<file path="src/rtl/ex_operand_stage.sv">
// ID->EX pipeline register: latches the decoded op, resolves operands, drives the ALU.
// Define EX_FORWARD_EN for RAW forwarding/refresh; otherwise RAW hazards stall (hazard_stall).
// Ports: clk, rst (async, active-high), flush;
//   id_* = decode handshake and operands, exm_* / wb_* = forward buses;
//   ex_ready / ex_valid and ex_* = ALU side; illegal_op (sticky), hazard_stall.
module ex_operand_stage #(
    parameter int D_WIDTH  = 32,
    parameter int RA_WIDTH = 5
) (
    input  logic                clk,
    input  logic                rst,
    input  logic                flush,
    input  logic                id_valid,
    output logic                id_ready,
    input  logic [2:0]          id_op_code,
    input  logic [RA_WIDTH-1:0] id_rs_addr,
    input  logic [RA_WIDTH-1:0] id_rt_addr,
    input  logic [D_WIDTH-1:0]  id_rs_data,
    input  logic [D_WIDTH-1:0]  id_rt_data,
    input  logic [D_WIDTH-1:0]  id_imm,
    input  logic                id_use_imm,
    input  logic [RA_WIDTH-1:0] id_rd_addr,
    input  logic                id_reg_write,
    input  logic                exm_reg_write,
    input  logic [RA_WIDTH-1:0] exm_rd_addr,
    input  logic [D_WIDTH-1:0]  exm_result,
    input  logic                wb_reg_write,
    input  logic [RA_WIDTH-1:0] wb_rd_addr,
    input  logic [D_WIDTH-1:0]  wb_result,
    input  logic                ex_ready,
    output logic                ex_valid,
    output logic [2:0]          ex_op_code,
    output logic [D_WIDTH-1:0]  ex_operand1,
    output logic [D_WIDTH-1:0]  ex_operand2,
    output logic [RA_WIDTH-1:0] ex_rd_addr,
    output logic                ex_reg_write,
    output logic                illegal_op,
    output logic                hazard_stall
);

    logic                valid_q, valid_d;
    logic [2:0]          op_q, op_d;
    logic [D_WIDTH-1:0]  op1_q, op1_d;
    logic [D_WIDTH-1:0]  op2_q, op2_d;
    logic [RA_WIDTH-1:0] rd_q, rd_d;
    logic                rw_q, rw_d;
    logic                ill_q, ill_d;
    logic [RA_WIDTH-1:0] rs_q, rs_d;
    logic [RA_WIDTH-1:0] rt_q, rt_d;
    logic                uimm_q, uimm_d;

    logic                accept;
    logic [D_WIDTH-1:0]  cap_op1;
    logic [D_WIDTH-1:0]  cap_op2;

`ifdef EX_FORWARD_EN
    // EX/MEM beats MEM/WB; register 0 is never forwarded.
    function automatic logic [D_WIDTH-1:0] fwd(
        input logic [RA_WIDTH-1:0] r,
        input logic [D_WIDTH-1:0]  raw
    );
        logic [D_WIDTH-1:0] res;
        res = raw;
        if (r != '0) begin
            if (exm_reg_write && exm_rd_addr == r)
                res = exm_result;
            else if (wb_reg_write && wb_rd_addr == r)
                res = wb_result;
        end
        return res;
    endfunction

    assign hazard_stall = 1'b0;
    assign cap_op1 = fwd(id_rs_addr, id_rs_data);
    assign cap_op2 = id_use_imm ? id_imm : fwd(id_rt_addr, id_rt_data);
`else
    logic exm_hit;
    logic wb_hit;

    assign exm_hit = exm_reg_write && (exm_rd_addr != '0) &&
                     ((exm_rd_addr == id_rs_addr) ||
                      (!id_use_imm && exm_rd_addr == id_rt_addr));
    assign wb_hit  = wb_reg_write && (wb_rd_addr != '0) &&
                     ((wb_rd_addr == id_rs_addr) ||
                      (!id_use_imm && wb_rd_addr == id_rt_addr));

    assign hazard_stall = id_valid && (exm_hit || wb_hit);
    assign cap_op1 = id_rs_data;
    assign cap_op2 = id_use_imm ? id_imm : id_rt_data;

    // Forward data and held source tags have no consumer in this build.
    logic unused_fwd;
    assign unused_fwd = ^{exm_result, wb_result, rs_q, rt_q, uimm_q};
`endif

    assign id_ready = !flush && !hazard_stall && (!valid_q || ex_ready);
    assign accept   = id_valid && id_ready;

    always_comb begin
        valid_d = valid_q;
        op_d    = op_q;
        op1_d   = op1_q;
        op2_d   = op2_q;
        rd_d    = rd_q;
        rw_d    = rw_q;
        ill_d   = ill_q;
        rs_d    = rs_q;
        rt_d    = rt_q;
        uimm_d  = uimm_q;

`ifdef EX_FORWARD_EN
        // Refresh held operands so a downstream stall cannot leave stale data.
        if (valid_q) begin
            op1_d = fwd(rs_q, op1_q);
            if (!uimm_q)
                op2_d = fwd(rt_q, op2_q);
        end
`endif

        if (accept) begin
            valid_d = 1'b1;
            op_d    = id_op_code;
            op1_d   = cap_op1;
            op2_d   = cap_op2;
            rd_d    = id_rd_addr;
            rw_d    = id_reg_write;
            rs_d    = id_rs_addr;
            rt_d    = id_rt_addr;
            uimm_d  = id_use_imm;
            // Op codes 6 and 7 are undefined for the ALU.
            ill_d   = ill_q || (id_op_code[2] && id_op_code[1]);
        end else if (valid_q && ex_ready) begin
            valid_d = 1'b0;
        end

        if (flush)
            valid_d = 1'b0;
    end

    always_ff @(posedge clk or posedge rst) begin
        if (rst) begin
            valid_q <= 1'b0;
            op_q    <= '0;
            op1_q   <= '0;
            op2_q   <= '0;
            rd_q    <= '0;
            rw_q    <= 1'b0;
            ill_q   <= 1'b0;
            rs_q    <= '0;
            rt_q    <= '0;
            uimm_q  <= 1'b0;
        end else begin
            valid_q <= valid_d;
            op_q    <= op_d;
            op1_q   <= op1_d;
            op2_q   <= op2_d;
            rd_q    <= rd_d;
            rw_q    <= rw_d;
            ill_q   <= ill_d;
            rs_q    <= rs_d;
            rt_q    <= rt_d;
            uimm_q  <= uimm_d;
        end
    end

    assign ex_valid     = valid_q;
    assign ex_op_code   = op_q;
    assign ex_operand1  = op1_q;
    assign ex_operand2  = op2_q;
    assign ex_rd_addr   = rd_q;
    assign ex_reg_write = rw_q;
    assign illegal_op   = ill_q;

endmodule

</file>
<file path="config.mk">
export PLATFORM = asap7
export DESIGN_NAME = ex_operand_stage
export DESIGN_NICKNAME = d
export VERILOG_FILES = /design/src/rtl/ex_operand_stage.sv
export SDC_FILE = /design/constraint.sdc
export NUM_CORES = 1
export LEC_CHECK = 0
export BUFFER_PORTS_ARGS = -buffer_cell BUFx4_ASAP7_75t_R
export CAP_MARGIN = 10
export CELL_PAD_IN_SITES_DETAIL_PLACEMENT = 0
export CELL_PAD_IN_SITES_GLOBAL_PLACEMENT = 1
export CORE_AREA = 1 1 14.7 14.9
export CORNER = TC
export CTS_CLUSTER_SIZE = 25
export DETAILED_ROUTE_END_ITERATION = 7
export DIE_AREA = 0 0 15.7 15.9
export MAX_ROUTING_LAYER = M5
export PLACE_DENSITY = 0.84
export SYNTH_ARGS = -nofsm -noshare
export SYNTH_HDL_FRONTEND = slang
export SYNTH_SLANG_ARGS = --single-unit
</file>
<file path="constraint.sdc">
# times in ps, capacitances in fF
create_clock -name clk -period 476 [get_ports clk]
set_clock_uncertainty 5 [all_clocks]
set_input_delay 142.8 -clock clk [delete_from_list [all_inputs] [get_ports clk]]
set_output_delay 142.8 -clock clk [all_outputs]
set_load 2 [all_outputs]
</file>
==> impl_metrics.csv, run 1 <==
group,metric,value,unit
yosys,synth.cell_area,64.7,um2
detailed_routing,final_antenna_net_count,0,
yosys,synthFlopType,"DFFASRHQNx1",
cts,ctsLongestPathBuffers,2,
sta,period_needed,470,ps
sta,finalMaxSlewViolations,0,
yosys,synth_common_cells,"INVx1 (110), DFFASRHQNx1 (75), AOI22x1 (74)",
detailed_routing,drt_iter0_markers,82,
floorplanning,die_w,15.7,um
sta,max_freq,2130,MHz
cells_and_area,n_antenna_cell,0,
yosys,synth.distinct_cells,27,
cells_and_area,area_growth,40.2,%
placed_design,place_hpwl,1.20,mm
cells_and_area,drive_above_1_share,0.395,
cells_and_area,instances_no_fill,819,
floorplanning,rows,51,
worst_setup_path,path_max_fanout,4,
floorplanning,die_area,250,um2
placed_design,dp.cells,803,
cts,clkSinkCount,75,
placed_design,gp_congestion,0.587,
worst_setup_path,path_class,"input pin to output port",
sta,slew_headroom,0.362,
detailed_routing,first_pass_iters,4,
sta,worstMarginPinSlew,204,ps
yosys,syn_area_per_cell,0.147,um2
floorplanning,ios,274,
worst_setup_path,crit_arrival,322,ps
worst_setup_path,setup.worst_path.start_class,"input pin",
detailed_routing,viasPerCell,5.97,
sta,hold_viol,0,
yosys,yosys.area.top_type,"DFFASRHQNx1",
yosys,syn-instance-count,439,
cts,htreeDepth,3,
yosys,synth_warnings,1,
power,p_total,0.576,mW
sta,fin_crit_sh,0.987,
detailed_routing,drc,0,
cts,cts_root_buf,"BUFx4",
detailed_routing,vias,4886,
global_route,grt_usage,0.0974,
yosys,synth_top_area_frac,0.440,
global_route,grt_overflow_total,0,
power,power_density,6350,nW/um2
yosys,yosys-top-cells-area,"DFFASRHQNx1 (44%), AOI22x1 (17%), INVx1 (7.4%), NOR2x1 (6.1%), OA211x2 (5.8%)",
cts,clk_pin_slew,25,ps
global_route,first_global_vias,4851,
cts,cts_tree,"done",
power,ir_drop,2.01,mV
hold_path,hold_path.class,"flip-flop to flip-flop",
floorplanning,die_h,15.9,um
yosys,synth-seq-cells,75,
global_route,grt_max_degree,65,
power,leakagePower,67.6,nW
placed_design,io_buffer_count,209,
cells_and_area,nets,909,
cts,numCtsBuffers,9,
sta,setup_viol,0,
run_status,status,"finished clean",
worst_setup_path,cp-end-kind,"output port",
floorplanning,floorplan.initialDensity,0.344,
cells_and_area,finish.utilization,0.482,
yosys,yosysMostFrequentCell,"INVx1",
cells_and_area,n_fill_cell,965,
job,drv_cap,0,
yosys,seq_area_frac_synth,0.440,
worst_setup_path,cp.required,328,ps
cts,insertion_delay,63,ps
detailed_routing,post_drt_wl_per_cell,1.82,um
global_route,grt_first_pass_wirelength,2.40,mm
sta,grt_setup_unrepaired,"no",
yosys,synthArstFlopShare,1.00,
cts,cts_hold_buf,0,
floorplanning,core_area,188,um2
detailed_routing,finalWirelength,1.49,mm
-- stage by stage --
step | setup slack, ps | cell area, um2 | hold slack [ps] | TNS, ps
final | 6.17 | 90.7 | 51.1 | 0
after global routing | 0.526 | 90.7 | 51.8 | 0
after global placement | -7.76 | 88.7 | 51.5 | -7.76
after CTS | 1.35 | 90.4 | 51.2 | 0
after detailed placement | -9.01 | 88.7 | 52.0 | -9.01
after floorplan | 17.8 | 67.9 | 50.0 | 0
-- cells by family (layout without fill, tap and decap cells) --
kind of cell / Yosys count / in the layout / synth area share
AO/OA/AOI/OAI: 114 / 114 / 0.238
buffers and inverters: 142 / 346 / 0.148
XOR/XNOR: 20 / 20 / 0.0530
other: 1 / 75 / 0.000676
flip-flops: 75 / 75 / 0.440
AND/OR/NAND/NOR: 87 / 87 / 0.121
-- state kept, by name, summed over array words and instances (netlist names) --
signal,count
ex_rd_addr,5
ex_operand2,32
illegal_op,1
ex_op_code,3
ex_valid,1
ex_reg_write,1
ex_operand1,32
-- cells in the final DEF (no fill, tap or decap), types with 2 or more instances in the layout --
| cell type | count |
|---|---|
| BUFx4 | 202 |
| INVx1 | 109 |
| DFFASRHQNx1 | 75 |
| TIEHIx1 | 75 |
| AOI22x1 | 74 |
| NOR2x1 | 45 |
| NAND2x1 | 32 |
| OA211x2 | 32 |
| XNOR2x1 | 15 |
| BUFx4f | 15 |
| BUFx3 | 8 |
| OA21x2 | 3 |
| XNOR2x2 | 3 |
| BUFx6f | 3 |
| AND4x1 | 2 |
| XOR2x2 | 2 |
| AND5x1 | 2 |
| AO21x2 | 2 |
| INVx4 | 2 |
| BUFx10 | 2 |
| INVx3 | 2 |
-- layout make-up --
type / instances / area (um2) / share of cell area
multi-input cells: 221 / 26.6 / 0.294
tie cells: 75 / 3.28 / 0.0362
inverters: 110 / 4.83 / 0.0532
flip-flops and latches: 75 / 28.4 / 0.314
clock buffers: 11 / 1.30 / 0.0143
well taps: 102 / 2.97 / 0.0328
clock inverters: 5 / 0.423 / 0.00466
repair buffers: 220 / 22.8 / 0.251
-- what timing repair did --
item	4_1_cts	5_1_grt
setup buffers	0	0
endpoints found under the hold margin	0	0
resized for setup	1	16
endpoints found under the setup margin	1	1
pin swaps	4	18
-- final timing paths --
path                       slack [ps]               to  cells past startpoint            start
setup / recovery                    6         id_ready                      7   exm_rd_addr[2]
hold reg to reg                    51  ex_operand2[10]                      1  ex_operand2[10]
min in group asynchronous         110  ex_operand1[29]                      2              rst
setup reg to reg                  178  ex_operand2[17]                      5         ex_valid
hold / removal                     51  ex_operand2[10]                      1  ex_operand2[10]
max in group asynchronous         249  ex_operand1[24]                      3              rst
-- routing by layer --
metal	up-vias	wire length [um]	GRT usage
M5	0	107	0.0327
M3	369	661	0.139
M1	1862	-	-
M7	-	0	-
M2	2538	538	0.159
M6	0	0	-
M4	117	184	0.0393
-- power by group --
part	switching [mW]	internal [mW]
clock	0.0680	0.0547
sequential	0.0269	0.213
combinational	0.0961	0.117
total	0.191	0.385
-- worst max-delay path, stage by stage --
cell and delay, ps:
BUFx4 23, XNOR2x1 22, AND5x1 38, AO21x2 20, AOI22x1 22, OA21x2 34, BUFx6f 18
(Power assumes the default switching activity.)
==> run 2: changes to the inputs <==
--- a/config.mk
+++ b/config.mk
@@ -11,6 +11,7 @@
 export CELL_PAD_IN_SITES_GLOBAL_PLACEMENT = 1
 export CORE_AREA = 1 1 14.7 14.9
 export CORNER = TC
+export CTS_BUF_LIST = BUFx8_ASAP7_75t_R BUFx16f_ASAP7_75t_R
 export CTS_CLUSTER_SIZE = 25
 export DETAILED_ROUTE_END_ITERATION = 7
 export DIE_AREA = 0 0 15.7 15.9
==> run 2 against run 1 <==
  * Design area up 0.56%
  * Power up 4.5%
  * Sequential share of layout area down 0.18 points
  * Worst hold slack better by 0.31 ps
  * Sequential power about the same
  * Largest cell class unchanged
  * Highest routed layer unchanged
==> impl_metrics.csv, run 2 (synthesis results as in run 1) <==
group,metric,value,unit
floorplanning,rows,51,
global_route,grt_max_degree,65,
cts,clkSinkCount,75,
detailed_routing,finalWirelength,1.49,mm
sta,fin_crit_sh,0.987,
floorplanning,ios,274,
detailed_routing,final_antenna_net_count,0,
power,power_density,6600,nW/um2
cells_and_area,nets,909,
worst_setup_path,cp_slowest_stage_delay,38,ps
job,drv_cap,0,
cts,cts_root_buf,"BUFx8",
sta,max_freq,2130,MHz
sta,fin_ws,6.17,ps
detailed_routing,viasPerCell,5.93,
detailed_routing,post_drt_wl_per_cell,1.82,um
cts,insertion_delay,53,ps
global_route,grt_usage,0.0970,
sta,period_needed,470,ps
worst_setup_path,path_cells,"BUFx4, XNOR2x1, AND5x1, AO21x2, AOI22x1, OA21x2, BUFx6f",
cts,clk_pin_slew,17,ps
placed_design,place_hpwl,1.20,mm
sta,grt_setup_unrepaired,"no",
cells_and_area,area_growth,41.0,%
sta,finalMaxSlewViolations,0,
detailed_routing,vias,4853,
detailed_routing,first_pass_iters,3,
floorplanning,die_area,250,um2
cells_and_area,finish.utilization,0.485,
worst_setup_path,setup.worst_path.start_class,"input pin",
floorplanning,die_w,15.7,um
placed_design,gp_congestion,0.587,
cells_and_area,final_common_cell,"BUFx4",
cts,htreeDepth,3,
cells_and_area,drive_above_1_share,0.395,
run_status,status,"finished clean",
worst_setup_path,path_delay_family,"compound AO/OA/AOI/OAI gates",
detailed_routing,drt_iter0_markers,87,
cts,cts_hold_buf,0,
cells_and_area,layout_common_cells,"BUFx4 (193), INVx1 (109), DFFASRHQNx1 (75), TIEHIx1 (75), AOI22x1 (74)",
worst_setup_path,crit_slowest_cell,"AND5x1",
placed_design,io_buffer_count,209,
power,leakagePower,68.4,nW
worst_setup_path,crit_arrival,322,ps
worst_setup_path,path_class,"input pin to output port",
sta,setup_viol,0,
cts,numCtsBuffers,9,
global_route,grt_first_pass_wirelength,2.40,mm
detailed_routing,drc,0,
worst_setup_path,critPathBufInv,2,
sta,hold_viol,0,
cts,cts_tree,"done",
power,ir_drop,1.76,mV
floorplanning,die_h,15.9,um
global_route,grt_overflow_total,0,
worst_setup_path,path_max_fanout,4,
floorplanning,floorplan.initialDensity,0.344,
sta,holdWs,51.4,ps
hold_path,hold_path.class,"flip-flop to flip-flop",
cts,cts_setup_buffers,0,
floorplanning,core_area,188,um2
cts,ctsLongestPathBuffers,2,
worst_setup_path,cp-end-kind,"output port",
cells_and_area,n_antenna_cell,0,
sta,worstMarginPinSlew,202,ps
global_route,first_global_vias,4867,
sta,slew_headroom,0.369,
placed_design,dp_slack,-9.01,ps
worst_setup_path,cp.required,328,ps
## run 2: repair_timing
item / CTS / global route
endpoints found under the setup margin: 1 / 1
gates resized for setup: 1 / 16
pin swaps: 4 / 18
## run 2: stage by stage
| step | instances | cell area (um2) | total power, mW | TNS, ps |
|---|---|---|---|---|
| after floorplan | 513 | 67.9 | 0.360 | 0 |
| after global placement | 803 | 88.7 | 0.458 | -7.76 |
| after detailed placement | 803 | 88.7 | 0.460 | -9.01 |
| after CTS | 819 | 90.9 | 0.607 | 0 |
| after global routing | 819 | 91.2 | 0.624 | 0 |
| final | 819 | 91.2 | 0.602 | 0 |
## run 2: routing by layer
| layer | GRT usage | routed length [um] | up-vias |
|---|---|---|---|
| M2 | 0.158 | 541 | 2540 |
| M1 | - | - | 1861 |
| M5 | 0.0320 | 106 | 0 |
| M6 | - | 0 | 0 |
| M3 | 0.139 | 664 | 338 |
| M7 | - | 0 | - |
| M4 | 0.0388 | 179 | 114 |
## run 2: path summary, 6_finish.rpt
path	from	to	slack, ps	cells past startpoint
worst max-delay path	exm_rd_addr[2]	id_ready	6	7
worst min-delay path	ex_operand2[15]	ex_operand2[15]	51	1
worst max register to register	ex_valid	ex_operand2[17]	175	5
worst min register to register	ex_operand2[15]	ex_operand2[15]	51	1
max in group asynchronous	rst	ex_operand1[16]	237	3
min in group asynchronous	rst	ex_operand1[29]	122	2
## run 2: power breakdown
part           switching [mW]  internal, mW
Combinational          0.0962         0.117
Clock                  0.0707        0.0766
Sequential             0.0270         0.215
Total                   0.194         0.408
## run 2: layout make-up
| type | count | area (um2) |
|---|---|---|
| Sequential cell | 75 | 28.4 |
| Clock inverter | 6 | 0.481 |
| Inverter | 110 | 4.83 |
| Multi-Input combinational cell | 221 | 26.6 |
| Timing Repair Buffer | 220 | 22.8 |
| Tie cell | 75 | 3.28 |
| Tap cell | 102 | 2.97 |
| Clock buffer | 10 | 1.75 |
| Fill cell | 962 | 97.0 |
==> run 3: changes to the inputs <==
==> config.mk (replaced) <==
export PLATFORM = asap7
export DESIGN_NAME = ex_operand_stage
export DESIGN_NICKNAME = d
export VERILOG_FILES = /design/src/rtl/ex_operand_stage.sv
export SDC_FILE = /design/constraint.sdc
export NUM_CORES = 1
export LEC_CHECK = 0
export BUFFER_PORTS_ARGS = -buffer_cell BUFx4_ASAP7_75t_R
export CAP_MARGIN = 10
export CORE_AREA = 1 1 13.1 13.3
export CORNER = TC
export CTS_BUF_LIST = BUFx8_ASAP7_75t_R BUFx16f_ASAP7_75t_R
export CTS_CLUSTER_SIZE = 25
export DETAILED_ROUTE_END_ITERATION = 7
export DIE_AREA = 0 0 14.1 14.3
export MAX_ROUTING_LAYER = M5
export PLACE_DENSITY = 0.82
export SYNTH_ARGS = -nofsm -noshare
export SYNTH_HDL_FRONTEND = slang
export SYNTH_SLANG_ARGS = --single-unit
==> run 3 against run 2 <==
  * Power shrank 1.1%
  * Wire length grew 2.5%
  * Die area fell by 19%
  * Critical endpoint is now hazard_stall
  * Highest routed layer unchanged
==> impl_metrics.csv, run 3 (synthesis results as in run 1) <==
group,metric,value,unit
global_route,grt_first_pass_wirelength,2.42,mm
worst_setup_path,path_max_fanout,3,
floorplanning,rows,45,
worst_setup_path,cp_slowest_stage_delay,31,ps
hold_path,min_delay_path_depth,1,
run_status,status,"finished clean",
worst_setup_path,crit_arrival,324,ps
cts,ctsLongestPathBuffers,2,
sta,setup_tns,0,ps
cells_and_area,final_common_cell,"BUFx4",
sta,finalMaxSlewViolations,0,
cells_and_area,layout_common_cells,"BUFx4 (207), INVx1 (109), DFFASRHQNx1 (75), TIEHIx1 (75), AOI22x1 (74)",
cts,cts_tree,"done",
floorplanning,ios,274,
worst_setup_path,crit_slowest_cell,"AND4x1",
worst_setup_path,r2r_cells,5,
worst_setup_path,path_class,"input pin to output port",
worst_setup_path,cp-end-kind,"output port",
sta,fin_crit_sh,0.991,
placed_design,gp_congestion,0.616,
cells_and_area,n_antenna_cell,0,
worst_setup_path,path_cells,"BUFx4, XNOR2x2, AND4x1, AO21x2, AOI22x1, BUFx6f, NOR2x2, BUFx4f",
worst_setup_path,path_delay_family,"buffers and inverters",
sta,period_needed,472,ps
sta,max_freq,2120,MHz
cts,insertion_delay,52,ps
cts,cts_hold_buf,0,
worst_setup_path,cp.depth,8,
sta,worstMarginPinSlew,207,ps
cells_and_area,instances_no_fill,806,
cells_and_area,area_growth,39.8,%
worst_setup_path,critPathBufInv,3,
floorplanning,die_h,14.3,um
power,leakagePower,68.0,nW
job,drv_cap,0,
cts,numCtsBuffers,9,
worst_setup_path,setup.worst_path.start_class,"input pin",
detailed_routing,vias,5035,
cells_and_area,multi_input_area,26.6,um2
floorplanning,floorplan.initialDensity,0.442,
floorplanning,die_w,14.1,um
global_route,grt_overflow_total,0,
cts,htreeDepth,3,
sta,fin_ws,4.25,ps
detailed_routing,viasPerCell,6.25,
cells_and_area,nets,908,
cts,cts_root_buf,"BUFx8",
cells_and_area,seqCellArea,28.4,um2
detailed_routing,finalWirelength,1.53,mm
detailed_routing,post_drt_wl_per_cell,1.90,um
sta,setup_viol,0,
global_route,grt_usage,0.120,
detailed_routing,drc,0,
placed_design,dp_slack,-2.08,ps
sta,hold_viol,0,
placed_design,io_buffer_count,209,
detailed_routing,drt_iter0_markers,82,
global_route,grt_max_degree,65,
sta,slew_headroom,0.353,
sta,grt_setup_unrepaired,"no",
detailed_routing,first_pass_iters,4,
placed_design,place_hpwl,1.20,mm
hold_path,hold_path.class,"flip-flop to flip-flop",
cells_and_area,n_fill_cell,753,
cts,clkSinkCount,75,
worst_setup_path,cp.required,328,ps
floorplanning,core_area,146,um2
floorplanning,die_area,202,um2
global_route,first_global_vias,4863,
cells_and_area,drive_above_1_share,0.394,
placed_design,dp.cells,790,
power,power_density,6580,nW/um2
cts,clk_pin_slew,16,ps
placed_design,placed_cell_area,88.2,um2
cells_and_area,fin_area,90.4,um2
detailed_routing,final_antenna_net_count,0,
power,ir_drop,2.48,mV
-- run 3: cell types whose count changed in the layout (fill, tap and decap cells not counted), sizes merged --
cell | before | now
BUF | 230 | 228
INV | 116 | 117
-- run 3: power by group --
part	internal (mW)	total, mW	switching (mW)
combinational	0.116	0.213	0.0971
sequential	0.215	0.242	0.0271
clock	0.0699	0.140	0.0702
total	0.400	0.595	0.194
-- run 3: final cells by class --
class	count	share of cell area
sequential	75	0.315
multi-input combinational	221	0.295
timing repair buffer	219	0.249
inverter	110	0.0534
tie	75	0.0363
tap	90	0.0290
clock buffer	9	0.0174
clock inverter	7	0.00581
-- run 3: timing repair --
item	4_1_cts	5_1_grt
gates resized for setup	1	1
setup buffers	0	0
endpoints found under the setup margin	2	2
pin swaps	1	4
hold endpoints to repair	0	0
-- run 3: metrics by stage --
step	power, mW	hold slack [ps]	utilization
2_1_floorplan	0.360	50.0	-
5_1_grt	0.616	52.6	0.618
4_1_cts	0.599	51.5	0.618
3_3_place_gp	0.456	51.5	0.603
6_report	0.595	51.4	0.618
3_5_place_dp	0.460	52.0	0.603
-- run 3: final timing paths --
path | start | to | slack, ps
min in group asynchronous | rst | ex_operand1[28] | 118
worst max-delay path | wb_rd_addr[3] | hazard_stall | 4
worst min register to register | ex_operand2[12] | ex_operand2[12] | 51
worst min-delay path | ex_operand2[12] | ex_operand2[12] | 51
max in group asynchronous | rst | ex_operand2[28] | 247
worst max register to register | ex_valid | ex_operand1[24] | 171
-- run 3: layer usage --
metal  vias up  GRT usage  wire, um
M7           -          -         0
M6           0          -         0
M5           0     0.0360        96
M4         108     0.0429       176
M3         382      0.175       706
M2        2681      0.203       550
M1        1864          -         -
